===== src/rtl/issue_id_allocator_if.sv =====
// ---------------------------------------------------------------------------
// issue_id_allocator_if
// Groups the per-cycle allocate/retire/flush traffic between the issue stage
// (master) and the issue-ID allocator (slave).
//
// Signals:
//   alloc_req  [NUM_PORTS]        master -> slave  slot i wants an ID
//   alloc_gnt  [NUM_PORTS]        slave  -> master slot i got an ID
//   alloc_id   [NUM_PORTS] x W    slave  -> master ID for slot i (0 if denied)
//   retire_cnt clog2(NUM_PORTS+1) master -> slave  oldest IDs retired
//   flush                         master -> slave  cancel outstanding IDs
// ---------------------------------------------------------------------------
interface issue_id_allocator_if #(
    parameter int NUM_PORTS = 4,
    parameter int ID_WIDTH  = 6
);
    localparam int RW = $clog2(NUM_PORTS + 1);

    logic [NUM_PORTS-1:0] alloc_req;
    logic [NUM_PORTS-1:0] alloc_gnt;
    logic [ID_WIDTH-1:0]  alloc_id [NUM_PORTS];
    logic [RW-1:0]        retire_cnt;
    logic                 flush;

    modport master (
        output alloc_req,
        output retire_cnt,
        output flush,
        input  alloc_gnt,
        input  alloc_id
    );

    modport slave (
        input  alloc_req,
        input  retire_cnt,
        input  flush,
        output alloc_gnt,
        output alloc_id
    );
endinterface


===== src/rtl/issue_id_allocator.sv =====
// ---------------------------------------------------------------------------
// issue_id_allocator
// Hands out monotonically increasing issue IDs to up to NUM_PORTS slots per
// cycle, tracks the oldest outstanding ID, and retires/flushes them. At most
// CAP = 2^(ID_WIDTH-1) IDs are outstanding so that MSB-of-difference age
// comparison stays valid downstream.
//
// Ports:
//   clk            clock, rising edge
//   rst_n          asynchronous active-low reset
//   alloc_if       slave modport: alloc_req/gnt/id, retire_cnt, flush
//   head_id        oldest outstanding ID (registered)
//   tail_id        next ID to allocate (registered)
//   inflight_cnt   outstanding IDs, 0..CAP (registered)
//   full / empty   inflight_cnt == CAP / inflight_cnt == 0
//   err_underflow  sticky: a retire asked for more IDs than were outstanding
// ---------------------------------------------------------------------------
module issue_id_allocator #(
    parameter int NUM_PORTS = 4,
    parameter int ID_WIDTH  = 6
) (
    input  logic                clk,
    input  logic                rst_n,
    issue_id_allocator_if.slave alloc_if,
    output logic [ID_WIDTH-1:0] head_id,
    output logic [ID_WIDTH-1:0] tail_id,
    output logic [ID_WIDTH-1:0] inflight_cnt,
    output logic                full,
    output logic                empty,
    output logic                err_underflow
);
    localparam logic [ID_WIDTH-1:0] CAP = {1'b1, {(ID_WIDTH-1){1'b0}}};

    logic [ID_WIDTH-1:0] free_slots;
    logic [ID_WIDTH-1:0] gnt_count;
    logic [NUM_PORTS-1:0] gnt_vec;
    logic [ID_WIDTH-1:0] id_arr [NUM_PORTS];
    logic [ID_WIDTH-1:0] retire_ext;
    logic [ID_WIDTH-1:0] retire_eff;
    logic [ID_WIDTH-1:0] head_next;

    // Free space comes only from registered occupancy; a retire this cycle
    // does not open slots until the next cycle, keeping retire_cnt off the
    // grant path.
    assign free_slots = CAP - inflight_cnt;

    // Grant requesters in ascending slot order until free space runs out.
    // Idle slots are skipped, so the k-th granted slot gets tail_id + k.
    // Grants are gated by rst_n so they drop immediately on reset.
    always_comb begin
        gnt_count = '0;
        gnt_vec   = '0;
        for (int i = 0; i < NUM_PORTS; i++) begin
            id_arr[i] = '0;
            if (rst_n && !alloc_if.flush && alloc_if.alloc_req[i] &&
                (gnt_count < free_slots)) begin
                gnt_vec[i] = 1'b1;
                id_arr[i]  = tail_id + gnt_count;
                gnt_count  = gnt_count + 1'b1;
            end
        end
    end

    assign alloc_if.alloc_gnt = gnt_vec;
    assign alloc_if.alloc_id  = id_arr;

    // Retire is clamped to what is actually outstanding; the excess only
    // raises the sticky error flag.
    assign retire_ext = ID_WIDTH'(alloc_if.retire_cnt);
    assign retire_eff = (retire_ext > inflight_cnt) ? inflight_cnt : retire_ext;
    assign head_next  = head_id + retire_eff;

    // Pointer and occupancy update. On flush the retire still lands first,
    // then the tail collapses onto the new head, discarding the rest.
    always_ff @(posedge clk or negedge rst_n) begin
        if (!rst_n) begin
            head_id       <= '0;
            tail_id       <= '0;
            inflight_cnt  <= '0;
            err_underflow <= 1'b0;
        end else begin
            head_id <= head_next;
            if (alloc_if.flush) begin
                tail_id      <= head_next;
                inflight_cnt <= '0;
            end else begin
                tail_id      <= tail_id + gnt_count;
                inflight_cnt <= inflight_cnt - retire_eff + gnt_count;
            end
            if (retire_ext > inflight_cnt) begin
                err_underflow <= 1'b1;
            end
        end
    end

    assign full  = (inflight_cnt == CAP);
    assign empty = (inflight_cnt == '0);

endmodule

===== src/flat_wrapper.sv =====
// flat-port wrapper written by rule: the top's interface ports become plain ports
module issue_id_allocator_flat 
#(
    parameter int NUM_PORTS = 4,
    parameter int ID_WIDTH  = 6
)
  (clk, rst_n, head_id, tail_id, inflight_cnt, full, empty, err_underflow, alloc_if_alloc_req, alloc_if_retire_cnt, alloc_if_flush, alloc_if_alloc_gnt, alloc_if_alloc_id);
  issue_id_allocator_if #(.NUM_PORTS(NUM_PORTS), .ID_WIDTH(ID_WIDTH)) alloc_if_i ();
  input  logic clk;
  input  logic rst_n;
  output logic [ID_WIDTH-1:0] head_id;
  output logic [ID_WIDTH-1:0] tail_id;
  output logic [ID_WIDTH-1:0] inflight_cnt;
  output logic full;
  output logic empty;
  output logic err_underflow;
  input wire logic [$bits(alloc_if_i.alloc_req)-1:0] alloc_if_alloc_req;
  input wire logic [$bits(alloc_if_i.retire_cnt)-1:0] alloc_if_retire_cnt;
  input wire logic [$bits(alloc_if_i.flush)-1:0] alloc_if_flush;
  output wire logic [$bits(alloc_if_i.alloc_gnt)-1:0] alloc_if_alloc_gnt;
  output wire logic [$bits(alloc_if_i.alloc_id)-1:0] alloc_if_alloc_id;
  assign alloc_if_i.alloc_req = alloc_if_alloc_req;
  assign alloc_if_i.retire_cnt = alloc_if_retire_cnt;
  assign alloc_if_i.flush = alloc_if_flush;
  assign alloc_if_alloc_gnt = alloc_if_i.alloc_gnt;
  assign alloc_if_alloc_id = {>>{alloc_if_i.alloc_id}};
  issue_id_allocator #(.NUM_PORTS(NUM_PORTS), .ID_WIDTH(ID_WIDTH)) u_core (.clk(clk), .rst_n(rst_n), .alloc_if(alloc_if_i), .head_id(head_id), .tail_id(tail_id), .inflight_cnt(inflight_cnt), .full(full), .empty(empty), .err_underflow(err_underflow));
endmodule

===== config.mk =====
export PLATFORM = ihp-sg13g2
export DESIGN_NAME = issue_id_allocator_flat
export DESIGN_NICKNAME = d
export VERILOG_FILES = /design/src/rtl/issue_id_allocator_if.sv /design/src/rtl/issue_id_allocator.sv /design/src/flat_wrapper.sv
export SDC_FILE = /design/constraint.sdc
export NUM_CORES = 1
export LEC_CHECK = 0
export BUFFER_PORTS_ARGS = -buffer_cell sg13g2_buf_2
export CAP_MARGIN = 5
export CORE_MARGIN = 20
export CORE_UTILIZATION = 24
export DETAILED_ROUTE_END_ITERATION = 10
export PLACE_DENSITY = 0.43
export SLEW_MARGIN = 20
export SYNTH_ARGS = -nofsm -noshare
export SYNTH_HDL_FRONTEND = slang
export SYNTH_SLANG_ARGS = --single-unit

===== constraint.sdc =====
create_clock -name clk -period 3.6 [get_ports clk]
set_input_delay 0.54 -clock clk [delete_from_list [all_inputs] [get_ports clk]]
set_output_delay 0.54 -clock clk [all_outputs]
set_load 0.01 [all_outputs]

===== ihp-sg13g2_excerpts/config.mk =====
# Excerpt of ihp-sg13g2/config.mk
# The design's config.mk overrides what is set with ?=.
export DONT_USE_CELLS += \
sg13g2_lgcp_1 \
sg13g2_sighold \
sg13g2_slgcp_1 \
sg13g2_dfrbp_2
export IO_PLACER_V ?= Metal2
export IO_PLACER_H ?= Metal3
export CORE_MARGIN ?= 17.5
export PLACE_DENSITY ?= 0.65
export MIN_ROUTING_LAYER    ?= Metal2
export MAX_ROUTING_LAYER    ?= Metal5

===== ihp-sg13g2_excerpts/tech.lef =====
# Excerpt of ihp-sg13g2/lef/sg13g2_tech.lef
LAYER Metal2
  TYPE ROUTING ;
  DIRECTION VERTICAL ;
  PITCH 0.48 ;
  WIDTH 0.20 ;
END Metal2
LAYER Metal3
  TYPE ROUTING ;
  DIRECTION HORIZONTAL ;
  PITCH 0.42 ;
  WIDTH 0.20 ;
END Metal3
LAYER Metal4
  TYPE ROUTING ;
  DIRECTION VERTICAL ;
  PITCH 0.48 ;
  WIDTH 0.20 ;
END Metal4
LAYER Metal5
  TYPE ROUTING ;
  DIRECTION HORIZONTAL ;
  PITCH 0.42 ;
  WIDTH 0.20 ;
END Metal5
# Excerpt of ihp-sg13g2/lef/sg13g2_stdcell.lef
SITE CoreSite
  CLASS CORE ;
  SIZE 0.48 BY 3.78 ;
END CoreSite

===== ihp-sg13g2_excerpts/setRC.tcl =====
# Excerpt of ihp-sg13g2/setRC.tcl
# kohm/um and pF/um, for estimates until the routed wires are extracted.
set_layer_rc -layer Metal2 -resistance 2.53519E-03 -capacitance 1.69121E-04
set_layer_rc -layer Metal3 -resistance 1.54329E-03 -capacitance 1.82832E-04
set_layer_rc -layer Metal4 -resistance 6.31424E-04 -capacitance 1.66454E-04
set_layer_rc -layer Metal5 -resistance 6.84051E-04 -capacitance 8.57431E-05
set_wire_rc -signal -resistance 2.07259E-03 -capacitance 1.73072E-04
set_wire_rc -clock -resistance 2.48603E-03 -capacitance 1.44812E-04

===== ihp-sg13g2_excerpts/cells.lib =====
/* An excerpt, not the whole library; the values are those that the flow read. Cells: for some kinds
   of gate, the type with the most instances after synthesis (run 1). Some cells of the worst setup
   path after synthesis (run 1) are included. Delay tables are given for some arcs of that path, cut
   to the rows and columns near its slews and loads. Of an arc's conditions, only those that set its
   delay on the path are kept. Other cells, attributes and tables are omitted. */
/* ihp-sg13g2/lib/sg13g2_stdcell_typ_1p20V_25C.lib */
library (sg13g2_stdcell_typ_1p20V_25C) {
  delay_model : table_lookup;
  capacitive_load_unit (1,pf);
  leakage_power_unit : "1pW";
  time_unit : "1ns";
  voltage_unit : "1V";
  nom_temperature : 25;
  nom_voltage : 1.2;
  operating_conditions (sg13g2_stdcell_typ_1p20V_25C) {
    process : 1;
    temperature : 25;
    voltage : 1.2;
  }
  lu_table_template (TIMING_DELAY_7x7ds1) {
    variable_1 : input_net_transition;
    variable_2 : total_output_net_capacitance;
  }
  cell (sg13g2_a22oi_1) {
    area : 10.8486;
    pin (Y) {
      direction : "output";
      function : "!((A1*A2)+(B1*B2))";
      timing () {
        related_pin : "A1";
        timing_sense : negative_unate;
        timing_type : combinational;
        when : "(A2 * B1)";
        cell_fall (TIMING_DELAY_7x7ds1) {
          index_1 ("0.0186, 0.0966, 0.174, 0.3294");
          index_2 ("0.001, 0.0234");
          values ( \
            "0.0444888, 0.13967", \
            "0.0760862, 0.181709", \
            "0.0964667, 0.219119", \
            "0.125164, 0.278817" \
          );
        }
      }
    }
    pin (A1) {
      direction : "input";
      capacitance : 0.00310361;
      rise_capacitance : 0.00308057;
      fall_capacitance : 0.00312665;
    }
    pin (A2) {
      direction : "input";
      capacitance : 0.00309569;
      rise_capacitance : 0.00314706;
      fall_capacitance : 0.00304433;
    }
    pin (B1) {
      direction : "input";
      capacitance : 0.00303787;
      rise_capacitance : 0.00317505;
      fall_capacitance : 0.0029007;
    }
    pin (B2) {
      direction : "input";
      capacitance : 0.00301539;
      rise_capacitance : 0.00307879;
      fall_capacitance : 0.002952;
    }
  }
  cell (sg13g2_and3_1) {
    area : 12.7008;
    pin (X) {
      direction : "output";
      function : "(A*B*C)";
      timing () {
        related_pin : "B";
        timing_sense : positive_unate;
        timing_type : combinational;
        cell_rise (TIMING_DELAY_7x7ds1) {
          index_1 ("0.0186, 0.0966, 0.174, 0.3294");
          index_2 ("0.001, 0.0234, 0.039");
          values ( \
            "0.0991048, 0.174572, 0.218677", \
            "0.129781, 0.205969, 0.250111", \
            "0.152556, 0.230409, 0.27465", \
            "0.186527, 0.267492, 0.311633" \
          );
        }
      }
    }
    pin (A) {
      direction : "input";
      capacitance : 0.00253572;
      rise_capacitance : 0.0025286;
      fall_capacitance : 0.00254283;
    }
    pin (B) {
      direction : "input";
      capacitance : 0.00251441;
      rise_capacitance : 0.00255653;
      fall_capacitance : 0.00247229;
    }
    pin (C) {
      direction : "input";
      capacitance : 0.00252248;
      rise_capacitance : 0.00257661;
      fall_capacitance : 0.00246835;
    }
  }
  cell (sg13g2_mux2_1) {
    area : 18.144;
    pin (X) {
      direction : "output";
      function : "(!S*A0)+(S*A1)";
      timing () {
        related_pin : "A1";
        timing_sense : positive_unate;
        timing_type : combinational;
        cell_rise (TIMING_DELAY_7x7ds1) {
          index_1 ("0.0186, 0.0966");
          index_2 ("0.001, 0.0234");
          values ( \
            "0.0739772, 0.147182", \
            "0.10688, 0.181721" \
          );
        }
      }
    }
    pin (A0) {
      direction : "input";
      capacitance : 0.00278055;
      rise_capacitance : 0.00282301;
      fall_capacitance : 0.00273808;
    }
    pin (A1) {
      direction : "input";
      capacitance : 0.00288461;
      rise_capacitance : 0.0029269;
      fall_capacitance : 0.00284232;
    }
    pin (S) {
      direction : "input";
      capacitance : 0.00505031;
      rise_capacitance : 0.00509659;
      fall_capacitance : 0.00500403;
    }
  }
  cell (sg13g2_nand2_1) {
    area : 7.2576;
    cell_leakage_power : 81.2456;
    pin (Y) {
      direction : "output";
      function : "!(A*B)";
      timing () {
        related_pin : "B";
        timing_sense : negative_unate;
        timing_type : combinational;
        cell_fall (TIMING_DELAY_7x7ds1) {
          index_1 ("0.0186, 0.0966, 0.174, 0.3294");
          index_2 ("0.001, 0.0234, 0.039");
          values ( \
            "0.0350609, 0.128175, 0.191859", \
            "0.0596944, 0.16506, 0.229528", \
            "0.0739712, 0.196359, 0.264002", \
            "0.0923331, 0.247586, 0.323694" \
          );
        }
      }
    }
    pin (A) {
      direction : "input";
      capacitance : 0.00288593;
      rise_capacitance : 0.00292764;
      fall_capacitance : 0.00284422;
    }
    pin (B) {
      direction : "input";
      capacitance : 0.00297812;
      rise_capacitance : 0.00309603;
      fall_capacitance : 0.0028602;
    }
  }
  cell (sg13g2_nor2_1) {
    area : 7.2576;
    cell_leakage_power : 82.9235;
    pin (Y) {
      direction : "output";
      function : "!(A+B)";
    }
    pin (A) {
      direction : "input";
      capacitance : 0.00304068;
      rise_capacitance : 0.00301218;
      fall_capacitance : 0.00306918;
    }
    pin (B) {
      direction : "input";
      capacitance : 0.00291906;
      rise_capacitance : 0.00299277;
      fall_capacitance : 0.00284534;
    }
  }
  cell (sg13g2_nor2b_1) {
    area : 9.072;
    pin (Y) {
      direction : "output";
      function : "!(A+!B_N)";
      timing () {
        related_pin : "A";
        timing_sense : negative_unate;
        timing_type : combinational;
        cell_rise (TIMING_DELAY_7x7ds1) {
          index_1 ("0.0186, 0.0966");
          index_2 ("0.001, 0.0234, 0.039");
          values ( \
            "0.035322, 0.168088, 0.258256", \
            "0.0582541, 0.20336, 0.293643" \
          );
        }
      }
    }
    pin (A) {
      direction : "input";
      capacitance : 0.00292348;
      rise_capacitance : 0.00299738;
      fall_capacitance : 0.00284958;
    }
    pin (B_N) {
      direction : "input";
      capacitance : 0.00226593;
      rise_capacitance : 0.00229613;
      fall_capacitance : 0.00223574;
    }
  }
  cell (sg13g2_o21ai_1) {
    area : 9.072;
    cell_leakage_power : 126.64;
    pin (Y) {
      direction : "output";
      function : "!((A1+A2)*B1)";
    }
    pin (A1) {
      direction : "input";
      capacitance : 0.00337155;
      rise_capacitance : 0.00346418;
      fall_capacitance : 0.00327892;
    }
    pin (A2) {
      direction : "input";
      capacitance : 0.0033406;
      rise_capacitance : 0.00352754;
      fall_capacitance : 0.00315366;
    }
    pin (B1) {
      direction : "input";
      capacitance : 0.00320963;
      rise_capacitance : 0.00329962;
      fall_capacitance : 0.00311964;
    }
  }
  cell (sg13g2_xnor2_1) {
    area : 14.5152;
    cell_leakage_power : 194.767;
    pin (Y) {
      direction : "output";
      function : "!(A^B)";
      timing () {
        related_pin : "A";
        timing_sense : positive_unate;
        timing_type : combinational;
        when : "B";
        cell_fall (TIMING_DELAY_7x7ds1) {
          index_1 ("0.0186, 0.0966");
          index_2 ("0.001, 0.0234");
          values ( \
            "0.071193, 0.16795", \
            "0.106734, 0.203694" \
          );
        }
      }
    }
    pin (A) {
      direction : "input";
      capacitance : 0.00562179;
      rise_capacitance : 0.00565498;
      fall_capacitance : 0.0055886;
    }
    pin (B) {
      direction : "input";
      capacitance : 0.00508831;
      rise_capacitance : 0.00510961;
      fall_capacitance : 0.00506701;
    }
  }
}

* Cells and area after synthesis (run 1), for the excerpt's cell types *
instances and area
  library cell                   count  total area (um^2)
  nor2_1                         39     283.0
  nand2_1                        29     210.5
  xnor2_1                        28     406.4
  o21ai_1                        21     190.5
  nor2b_1                        11     99.8
  a22oi_1                        9      97.6
  mux2_1                         7      127.0
  and3_1                         4      50.8
  types not in the excerpt (21)  134    2097.4
  total                          282    3563.1

* Slew, load and delay along the worst setup path after synthesis (run 1) *
No wires, ideal clock.

launch
  path type = input port to flip-flop
  arrival at the input port = 0.5400 ns

arc by arc
  library cell  arc      edge in and out  slew at the input (ns)  load (pF)  arc delay (ns)  output arrival (ns)
  buf_4         A -> X   fall -> fall     0.0000                  0.0337     0.0761          0.6161
  nor2b_1       A -> Y   fall -> rise     0.0397                  0.0093     0.0919          0.7080
  nand2_1       B -> Y   rise -> fall     0.0973                  0.0085     0.0952          0.8032
  a221oi_1      B2 -> Y  fall -> rise     0.0669                  0.0031     0.1439          0.9471
  a221oi_1      B2 -> Y  rise -> fall     0.1103                  0.0036     0.0955          1.0425
  buf_4         A -> X   fall -> fall     0.0722                  0.0260     0.1057          1.1482
  xnor2_1       A -> Y   fall -> fall     0.0362                  0.0168     0.1474          1.2956
  a22oi_1       A1 -> Y  fall -> rise     0.1166                  0.0150     0.1738          1.4694
  a22oi_1       A1 -> Y  rise -> fall     0.1639                  0.0057     0.1192          1.5886
  nor4_2        B -> Y   fall -> rise     0.0835                  0.0088     0.1742          1.7628
  and3_1        B -> X   rise -> rise     0.1403                  0.0061     0.1601          1.9229
  mux2_1        A1 -> X  rise -> rise     0.0458                  0.0051     0.0989          2.0219
  mux2_1        S -> X   rise -> fall     0.0406                  0.0014     0.1493          2.1712

end of the path
  arrival = 2.1712 ns
  required time = 3.4782 ns
  path slack = 1.3070 ns

==> metrics.yaml, run 1 <==
drtPass1Iterations: 4
powerDensity_nw_per_um2: 331
crit_path_max_fanout: 7
crit_path_end_kind: "output pin"
rsz0062_at_grt: "false"
avgSynthCellArea_um2: 12.6
layout-drive-gt1-share_pct: 19.8
grt_pass1_wl_mm: 14.4
initial_utilization_pct: 25.0
clkPwrFrac_pct: 7.7
netlist.area_leader.share_pct: 26.1
cts_buffers: 5
p_seq_share_pct: 37.5
cts_setup_buffers: 0
grt-ovfl-total: 0
grt_pass1_vias: 2147
switching_power_mw: 0.541
rr_worst_depth: 12
num_rows: 31
p_leak_nw: 642
post-route-min-period_ns: 2.81
drv_fanout: 0
setup_viol: 0
tap_cells: 0
hold_viol_final: 0
tightest_slew_ns: 0.499
gp_congestion: 0.526
irDropWorstVdd_mv: 2.38
layout-area-overhead-vs-synth_pct: 15.7
postRouteAntennaNets: 0
die_width_um: 162
cts_tree: "built"
p_int_mw: 0.823
cts_sinks: 19
hold_start: "u_core.err_underflow"
comb_power_share_pct: 54.8
grt_usage_pct: 4.81
pin_count: 59
maxSlewViolCount: 0
fmax_ghz: 0.356
skew_ns: 0.00685
hold_path_end: "u_core.err_underflow"
syn_area_um2: 3560
synthFlopType: "dfrbpq_1"
synth_area_leaders: "dfrbpq_1, xnor2_1, nor2_1, nand2_1, o21ai_1"
drt-total-wl_mm: 9.29
status: "completed"
relSlewSlack_pct: 80.1
start_kind: "flop"
whs_path_depth: 1
nNetsFinal: 354
portBuffers: 58
final_cell_mix: "buf_2, nor2_1, nand2_1"
antenna_found_initial: 0
grt_max_degree: 9
rr_endpoint: "u_core.inflight_cnt[4]"
synth_cell_types: 29
syn-num-nets: 292
place_hpwl_mm: 7.67
fin_crit_sh_pct: 78.0
metal2_length_mm: 4.58
r2r_start: "u_core.inflight_cnt[4]"
metal4_length_um: 318
hold_path_class: "flop to flop"
antenna_cells: 0
die-area_um2: 26200
worstSkewPairLatency_ns: 0.19
drc: 0
via_count: 2076
ys_ff_latch: 19
drt-initial-drc-count: 90
tns_ns: 0
wl_metal3_mm: 4.40
max_cap_viol_count: 0
worstPathRequired_ns: 3.06
cts_hold_buf: 0
core_um2: 14200
final_common_cell: "buf_2"
ys_seq_area_share_pct: 26.1
reg2reg_slack_ns: 0.88
h-tree-depth: 2
swShare_pct: 39.7
viasPerCell: 6.05
die_y_um: 162
cts_resized: 0
cts_buffer_depth: 2
total_power_mw: 1.37
critPathKind: "flop to output pin"
route.detailed.wl_per_inst_um: 27.1
netlist_instances: 282
cts-root-buf: "buf_4"
synth_warnings: 1
synth_top_area_cell: "dfrbpq_1"
cp.arrival_ns: 2.27
clk_pin_slew_ns: 0.05
## synthesized netlist by cell type (5+ instances only)
cell and n:
a21oi_1 12, a221oi_1 7, a22oi_1 9, and2_1 20
buf_1 10, buf_2 5, dfrbpq_1 19, inv_1 9
mux2_1 7, nand2_1 29, nand2b_1 5, nand3_1 10
nor2_1 39, nor2b_1 11, o21ai_1 21, or2_1 6
xnor2_1 28, xor2_1 11
## sequential cells by signal, summed over array words and instances (netlist names)
| signal | flops |
|---|---|
| u_core.err_underflow | 1 |
| u_core.tail_id | 6 |
| u_core.head_id | 6 |
| u_core.inflight_cnt | 6 |
## worst max-delay path, cell delays in order, from the launching register on
cell and delay [ns]:
dfrbpq_1 0.27, and2_1 0.20, and4_1 0.22, a221oi_1 0.07, a221oi_1 0.47, nand2_1 0.17, o21ai_1 0.21, nand4_1 0.18
xnor2_1 0.12, and2_1 0.09, buf_2 0.08
## final cells by class
cell class	count	area, um2
clock buffers	5	72.6
clock inverters	1	5.44
fillers	1013	10100
inverters	9	49.0
multi-input cells	237	2440
flip-flops and latches	19	931
repair buffers	72	628
## cell families (layout without fill, tap and decap cells)
family | Yosys count | after routing | share of synthesized area [%]
AOI/OAI and AO/OA | 54 | 54 | 15.8
buffers and inverters | 26 | 87 | 5.50
xor gates and xnor gates | 39 | 39 | 15.9
muxes | 7 | 7 | 3.56
DFF | 19 | 19 | 26.1
and+or+nand+nor | 137 | 137 | 33.1
## how the worst max path moves through the flow
stage | start | end | slack [ns] | depth (start not counted)
after CTS | u_core.inflight_cnt[3] | alloc_if_alloc_id[5] | 0.78 | 10
after global placement | alloc_if_alloc_req[1] | u_core.inflight_cnt[4] | 0.85 | 11
after global routing | u_core.inflight_cnt[1] | alloc_if_alloc_id[5] | 0.61 | 10
after floorplan | alloc_if_flush | u_core.inflight_cnt[4] | 1.31 | 13
after detailed placement | alloc_if_alloc_req[0] | u_core.inflight_cnt[4] | 0.78 | 13
final | u_core.inflight_cnt[4] | alloc_if_alloc_id[5] | 0.79 | 10
## metrics by stage
| stage | std cells | setup slack [ns] | instance area [um2] | hold slack [ns] | util (%) |
|---|---|---|---|---|---|
| floorplan | 282 | 1.31 | 3560 | 0.289 | - |
| global placement | 337 | 0.845 | 4040 | 0.274 | 28.4 |
| detailed placement | 337 | 0.783 | 4040 | 0.282 | 28.4 |
| CTS | 343 | 0.777 | 4120 | 0.290 | 29.0 |
| global route | 343 | 0.611 | 4120 | 0.319 | 29.0 |
| finish | 343 | 0.793 | 4120 | 0.285 | 29.0 |
## power by group through the flow
stage | Sequential [mW] | Combinational [mW] | Clock, mW
6_report | 0.512 | 0.749 | 0.105
5_1_grt | 0.526 | 0.832 | 0.116
3_3_place_gp | 0.519 | 0.762 | 0
3_5_place_dp | 0.518 | 0.756 | 0
4_1_cts | 0.516 | 0.760 | 0.108
2_1_floorplan | 0.502 | 0.535 | 0
## per-layer routing
| layer | global-route usage (%) | up-vias | part of all wire (%) |
|---|---|---|---|
| Metal3 | 8.07 | 50 | 47 |
| Metal5 | 0 | - | 0 |
| Metal4 | 0.0873 | 0 | 3.4 |
| Metal2 | 11.5 | 939 | 49 |
| Metal1 | - | 1087 | - |
No activity file was read; power rests on OpenSTA's default activity.
==> run 2, diff against run 1 <==
ABC_AREA = 1   (was default)
PLACE_DENSITY = 0.46   (was 0.43)
clock period = 2.58 ns   (was 3.6 ns; I/O delays follow)
==> metrics.yaml, run 2 <==
cts_tree: "built"
pin_count: 59
worstSkewPairLatency_ns: 0.19
gp_congestion: 0.503
total_power_mw: 1.88
crit_path_end_kind: "flop"
fillerInstances: 890
ys_seq_area_share_pct: 29.9
fmax_ghz: 0.423
die_y_um: 154
synth_top_area_cell: "dfrbpq_1"
tap_cells: 0
synthFlopType: "dfrbpq_1"
post-route-min-period_ns: 2.36
r2r_start: "u_core.inflight_cnt[4]"
cts-root-buf: "buf_4"
core_um2: 12400
rr_endpoint: "u_core.inflight_cnt[5]"
seq_area_um2: 942
maxSlewViolCount: 0
hold_viol_final: 0
synth.most_common_cell: "nand2_1"
syn_area_um2: 3110
num_rows: 29
muxShareOfSynthArea_pct: 0
grt-ovfl-total: 0
metal2_length_mm: 4.66
start_kind: "flop"
dpl_cell_area_um2: 3920
cp.arrival_ns: 2.44
hold_path_class: "flop to flop"
hold_path_end: "u_core.err_underflow"
crit_path_max_fanout: 6
route.detailed.wl_per_inst_um: 21.4
cts_sinks: 19
synthXorXnorAreaFrac_pct: 9.33
drtPass1Iterations: 4
path_common_cell: "nand2_2"
layout-area-overhead-vs-synth_pct: 33.5
relSlewSlack_pct: 90.8
drc: 0
ys_ff_latch: 19
yosys.area_share.simple_pct: 42.2
whs_path_depth: 1
nNetsFinal: 394
irDropWorstVdd_mv: 3.83
hold_start: "u_core.err_underflow"
antenna_found_initial: 0
worst_path_max_delay_cell: "dfrbpq_2"
via_count: 1918
syn-num-nets: 284
tns_ns: 0
p_leak_nw: 526
drv_fanout: 0
h-tree-depth: 2
setup_viol: 0
postLayoutCellArea_um2: 4150
portBuffers: 58
max_stage_delay_ns: 0.22
rr_worst_depth: 28
top_regs: "u_core.head_id: 6 flops, u_core.inflight_cnt: 6 flops, u_core.tail_id: 6 flops"
final_cell_mix: "buf_2, nor2_1, buf_1"
grt_pass1_vias: 1952
place_hpwl_mm: 6.91
critPathKind: "flop to flop"
grt_usage_pct: 4.64
avgSynthCellArea_um2: 11.4
layout-drive-gt1-share_pct: 28.2
synth_commonest_cells: "nand2_1, nor2_1, inv_1"
tightest_slew_ns: 0.231
synth_comb_area_leader: "simple AND/OR/NAND/NOR gates"
cts_buffers: 5
wl_metal3_mm: 3.46
netlist_instances: 274
viasPerCell: 5.01
netlist.area_leader.share_pct: 29.9
synth_warnings: 1
worstPathRequired_ns: 2.66
powerDensity_nw_per_um2: 451
cts_hold_buf: 0
skew_ns: 0.0103
multi_input_area_um2: 2010
grt_pass1_wl_mm: 12.6
metal4_length_um: 63
die_width_um: 154
place_inst: 370
max_cap_viol_count: 0
die-area_um2: 23700
grt_max_degree: 9
reg2reg_slack_ns: 0.22
synth_area_leaders: "dfrbpq_1, nand2_1, nor2_1, xnor2_1, inv_1"
antenna_cells: 0
synth_compound_area_share_pct: 10.8
drt-total-wl_mm: 8.18
fin_crit_sh_pct: 91.6
status: "completed"
clk_pin_slew_ns: 0.05
postRouteAntennaNets: 0
synth_cell_types: 25
cts_buffer_depth: 2
initial_utilization_pct: 25.1
rsz0062_at_grt: "true"
drt-initial-drc-count: 48
final_common_cell: "buf_2"
stdcell_count: 383
==> run 2: layout make-up <==
cell class	instances	area share (%)
flip-flops and latches	19	22.7
multi-input cells	214	48.3
repair buffers	105	21.7
clock buffers	5	1.75
clock inverters	1	0.131
inverters	39	5.37
==> run 2: per-stage QoR <==
stage / hold slack (ns) / setup WS, ns / util (%)
after CTS: 0.297 / 0.000131 / 32.2
after global routing: 0.316 / -0.0432 / 33.5
after floorplan: 0.289 / 0.00115 / -
after detailed placement: 0.288 / 0.0239 / 31.5
final: 0.292 / 0.216 / 33.5
after global placement: 0.274 / 0.0676 / 31.5
==> run 2: worst max path at each step <==
stage / from / end / slack, ns / cells past startpoint
floorplan: alloc_if_flush / u_core.inflight_cnt[5] / 0.001 / 25
global placement: alloc_if_flush / u_core.tail_id[5] / 0.07 / 26
detailed placement: alloc_if_flush / u_core.tail_id[5] / 0.02 / 27
CTS: u_core.inflight_cnt[0] / alloc_if_alloc_id[5] / 0.0001 / 22
global route: u_core.inflight_cnt[0] / u_core.tail_id[5] / -0.04 / 27
finish: u_core.inflight_cnt[4] / u_core.inflight_cnt[5] / 0.22 / 28
==> run 2: repair_timing <==
| item | 4_1_cts | 5_1_grt |
|---|---|---|
| resized for setup | 2 | 25 |
| setup endpoints to repair | 1 | 14 |
| pin swaps | 1 | 11 |
| setup buffers | 0 | 7 |
==> run 2: metal layers <==
| metal | part of all wire, % | vias up | global-route usage (%) |
|---|---|---|---|
| Metal5 | 0 | - | 0 |
| Metal1 | - | 1104 | - |
| Metal2 | 57 | 808 | 11.9 |
| Metal4 | 0.77 | 0 | 0 |
| Metal3 | 42 | 6 | 7.23 |
==> run 2: kinds of logic (layout without fill, tap and decap cells) <==
logic type,count (synthesis),after routing
simple gates,159,159
xor+xnor,20,20
flops,19,19
buf+inv,41,150
compound gates,35,35
==> run 2: worst max-delay path, delay by kind of cell, from the launching register on <==
| family | cells | cell delay [ns] |
|---|---|---|
| AND/OR/NAND/NOR | 18 | 1.15 |
| XOR/XNOR | 1 | 0.17 |
| buffers and inverters | 7 | 0.56 |
| AO/OA/AOI/OAI | 2 | 0.15 |
| flip-flops | 1 | 0.22 |
==> run 2: power breakdown <==
part	total [mW]	internal, mW	switching, mW
logic	1.02	0.458	0.561
clock network	0.146	0.0725	0.0729
registers	0.710	0.603	0.107
==> run 3, diff against run 2 <==
RECOVER_POWER = 25   (was default)
==> metrics.yaml, run 3 (synthesis results as in run 2) <==
antenna_found_initial: 0
rsz0062_at_grt: "true"
stdcell_count: 383
p_int_mw: 1.13
max_cap_viol_count: 0
cts_hold_buf: 0
cts-root-buf: "buf_4"
num_rows: 29
final_cell_mix: "buf_2, buf_1, nor2_1"
critPathKind: "flop to flop"
portBuffers: 58
die-area_um2: 23700
fin_crit_sh_pct: 91.6
initial_utilization_pct: 25.1
metal4_length_um: 69
setup_viol: 0
maxSlewViolCount: 0
postRouteAntennaNets: 0
post-route-min-period_ns: 2.36
grt_max_degree: 9
die_width_um: 154
cts_buffers: 5
drc: 0
hold_path_class: "flop to flop"
comb_power_share_pct: 54.2
tap_cells: 0
cts_buffer_depth: 2
worstPathRequired_ns: 2.66
clkPwrFrac_pct: 7.8
drtPass1Iterations: 4
place_hpwl_mm: 6.91
route.detailed.wl_per_inst_um: 21.3
clk_pin_slew_ns: 0.05
crit_path_max_fanout: 6
start_kind: "flop"
top_regs: "u_core.head_id: 6 flops, u_core.inflight_cnt: 6 flops, u_core.tail_id: 6 flops"
dpl_cell_area_um2: 3920
core_um2: 12400
nNetsFinal: 394
cts_sinks: 19
worst_path_max_delay_cell: "dfrbpq_2"
swShare_pct: 39.7
antenna_cells: 0
powerDensity_nw_per_um2: 451
via_count: 1928
layout-area-overhead-vs-synth_pct: 33.1
final_common_cell: "buf_2"
metal2_length_mm: 4.61
status: "completed"
worstSkewPairLatency_ns: 0.19
place_inst: 370
grt_usage_pct: 4.64
max_stage_delay_ns: 0.22
die_y_um: 154
viasPerCell: 5.03
drt-initial-drc-count: 44
cp.arrival_ns: 2.44
tightest_slew_ns: 0.231
routed.top_layer: "Metal4"
h-tree-depth: 2
grt-ovfl-total: 0
p_leak_nw: 526
wl_metal3_mm: 3.48
skew_ns: 0.0101
irDropWorstVdd_mv: 3.83
fmax_ghz: 0.423
whs_ns: 0.290
layout-drive-gt1-share_pct: 26.4
final_util_pct: 33.4
grt_pass1_wl_mm: 12.6
path_common_cell: "nand2_2"
switching_power_mw: 0.742
p_seq_share_pct: 38.0
drt-total-wl_mm: 8.15
rr_worst_depth: 28
crit_path_end_kind: "flop"
pin_count: 59
hold_viol_final: 0
cts_tree: "built"
drv_fanout: 0
gp_congestion: 0.503
grt_pass1_vias: 1952
postLayoutCellArea_um2: 4140
whs_path_depth: 1
relSlewSlack_pct: 90.8
[run 3: cell count changes in the layout (fill, tap and decap cells not counted)]
cell   delta
buf_1     +7
buf_2     -7
[run 3: cell type report]
| type | instances | area [um2] |
|---|---|---|
| clock buffers | 5 | 72.6 |
| clock inverters | 1 | 5.44 |
| fillers | 890 | 8280 |
| inverters | 39 | 223 |
| multi-input cells | 214 | 2010 |
| flip-flops and latches | 19 | 942 |
| repair buffers | 105 | 891 |
[run 3: timing repair]
item | CTS | global route
setup endpoints to repair | 1 | 14
gates resized for setup | 2 | 25
setup buffers | 0 | 7
pin swaps | 1 | 11
[run 3: routing by layer]
layer | GRT usage [%] | vias to the layer above
Metal4 | 0 | 0
Metal3 | 7.23 | 8
Metal1 | - | 1104
Metal2 | 11.9 | 816
Metal5 | 0 | -
[run 3: path summary, 6_finish.rpt]
| check | startpoint | endpoint | slack [ns] |
|---|---|---|---|
| min in group asynchronous | rst_n | u_core.inflight_cnt[1] | 0.58 |
| hold / removal | u_core.err_underflow | u_core.err_underflow | 0.29 |
| hold reg to reg | u_core.err_underflow | u_core.err_underflow | 0.29 |
| setup reg to reg | u_core.inflight_cnt[4] | u_core.inflight_cnt[5] | 0.22 |
| max in group asynchronous | rst_n | u_core.tail_id[1] | 1.59 |
| setup / recovery | u_core.inflight_cnt[4] | u_core.inflight_cnt[5] | 0.22 |
[run 3: per-stage QoR]
| step | setup TNS [ns] | total power, mW | setup WS (ns) |
|---|---|---|---|
| 2_1_floorplan | 0 | 1.31 | 0.00115 |
| 3_3_place_gp | 0 | 1.68 | 0.0676 |
| 3_5_place_dp | 0 | 1.68 | 0.0239 |
| 4_1_cts | 0 | 1.83 | 0.000131 |
| 5_1_grt | -0.0961 | 2.03 | -0.0432 |
| 6_report | 0 | 1.87 | 0.217 |
[run 3: power groups by stage]
stage          clock network, mW  logic (mW)  registers [mW]
2_1_floorplan                  0       0.595           0.712
4_1_cts                    0.149       0.973           0.710
3_5_place_dp                   0       0.964           0.714
3_3_place_gp                   0       0.969           0.708
6_report                   0.146        1.01           0.709
5_1_grt                    0.162        1.14           0.729
[run 3: critical path, delay by kind of cell, from the launching register on]
family	cells	cell delay (ns)
xor+xnor	1	0.17
buf+inv	7	0.56
simple gates	18	1.15
compound gates	2	0.15
flops	1	0.22
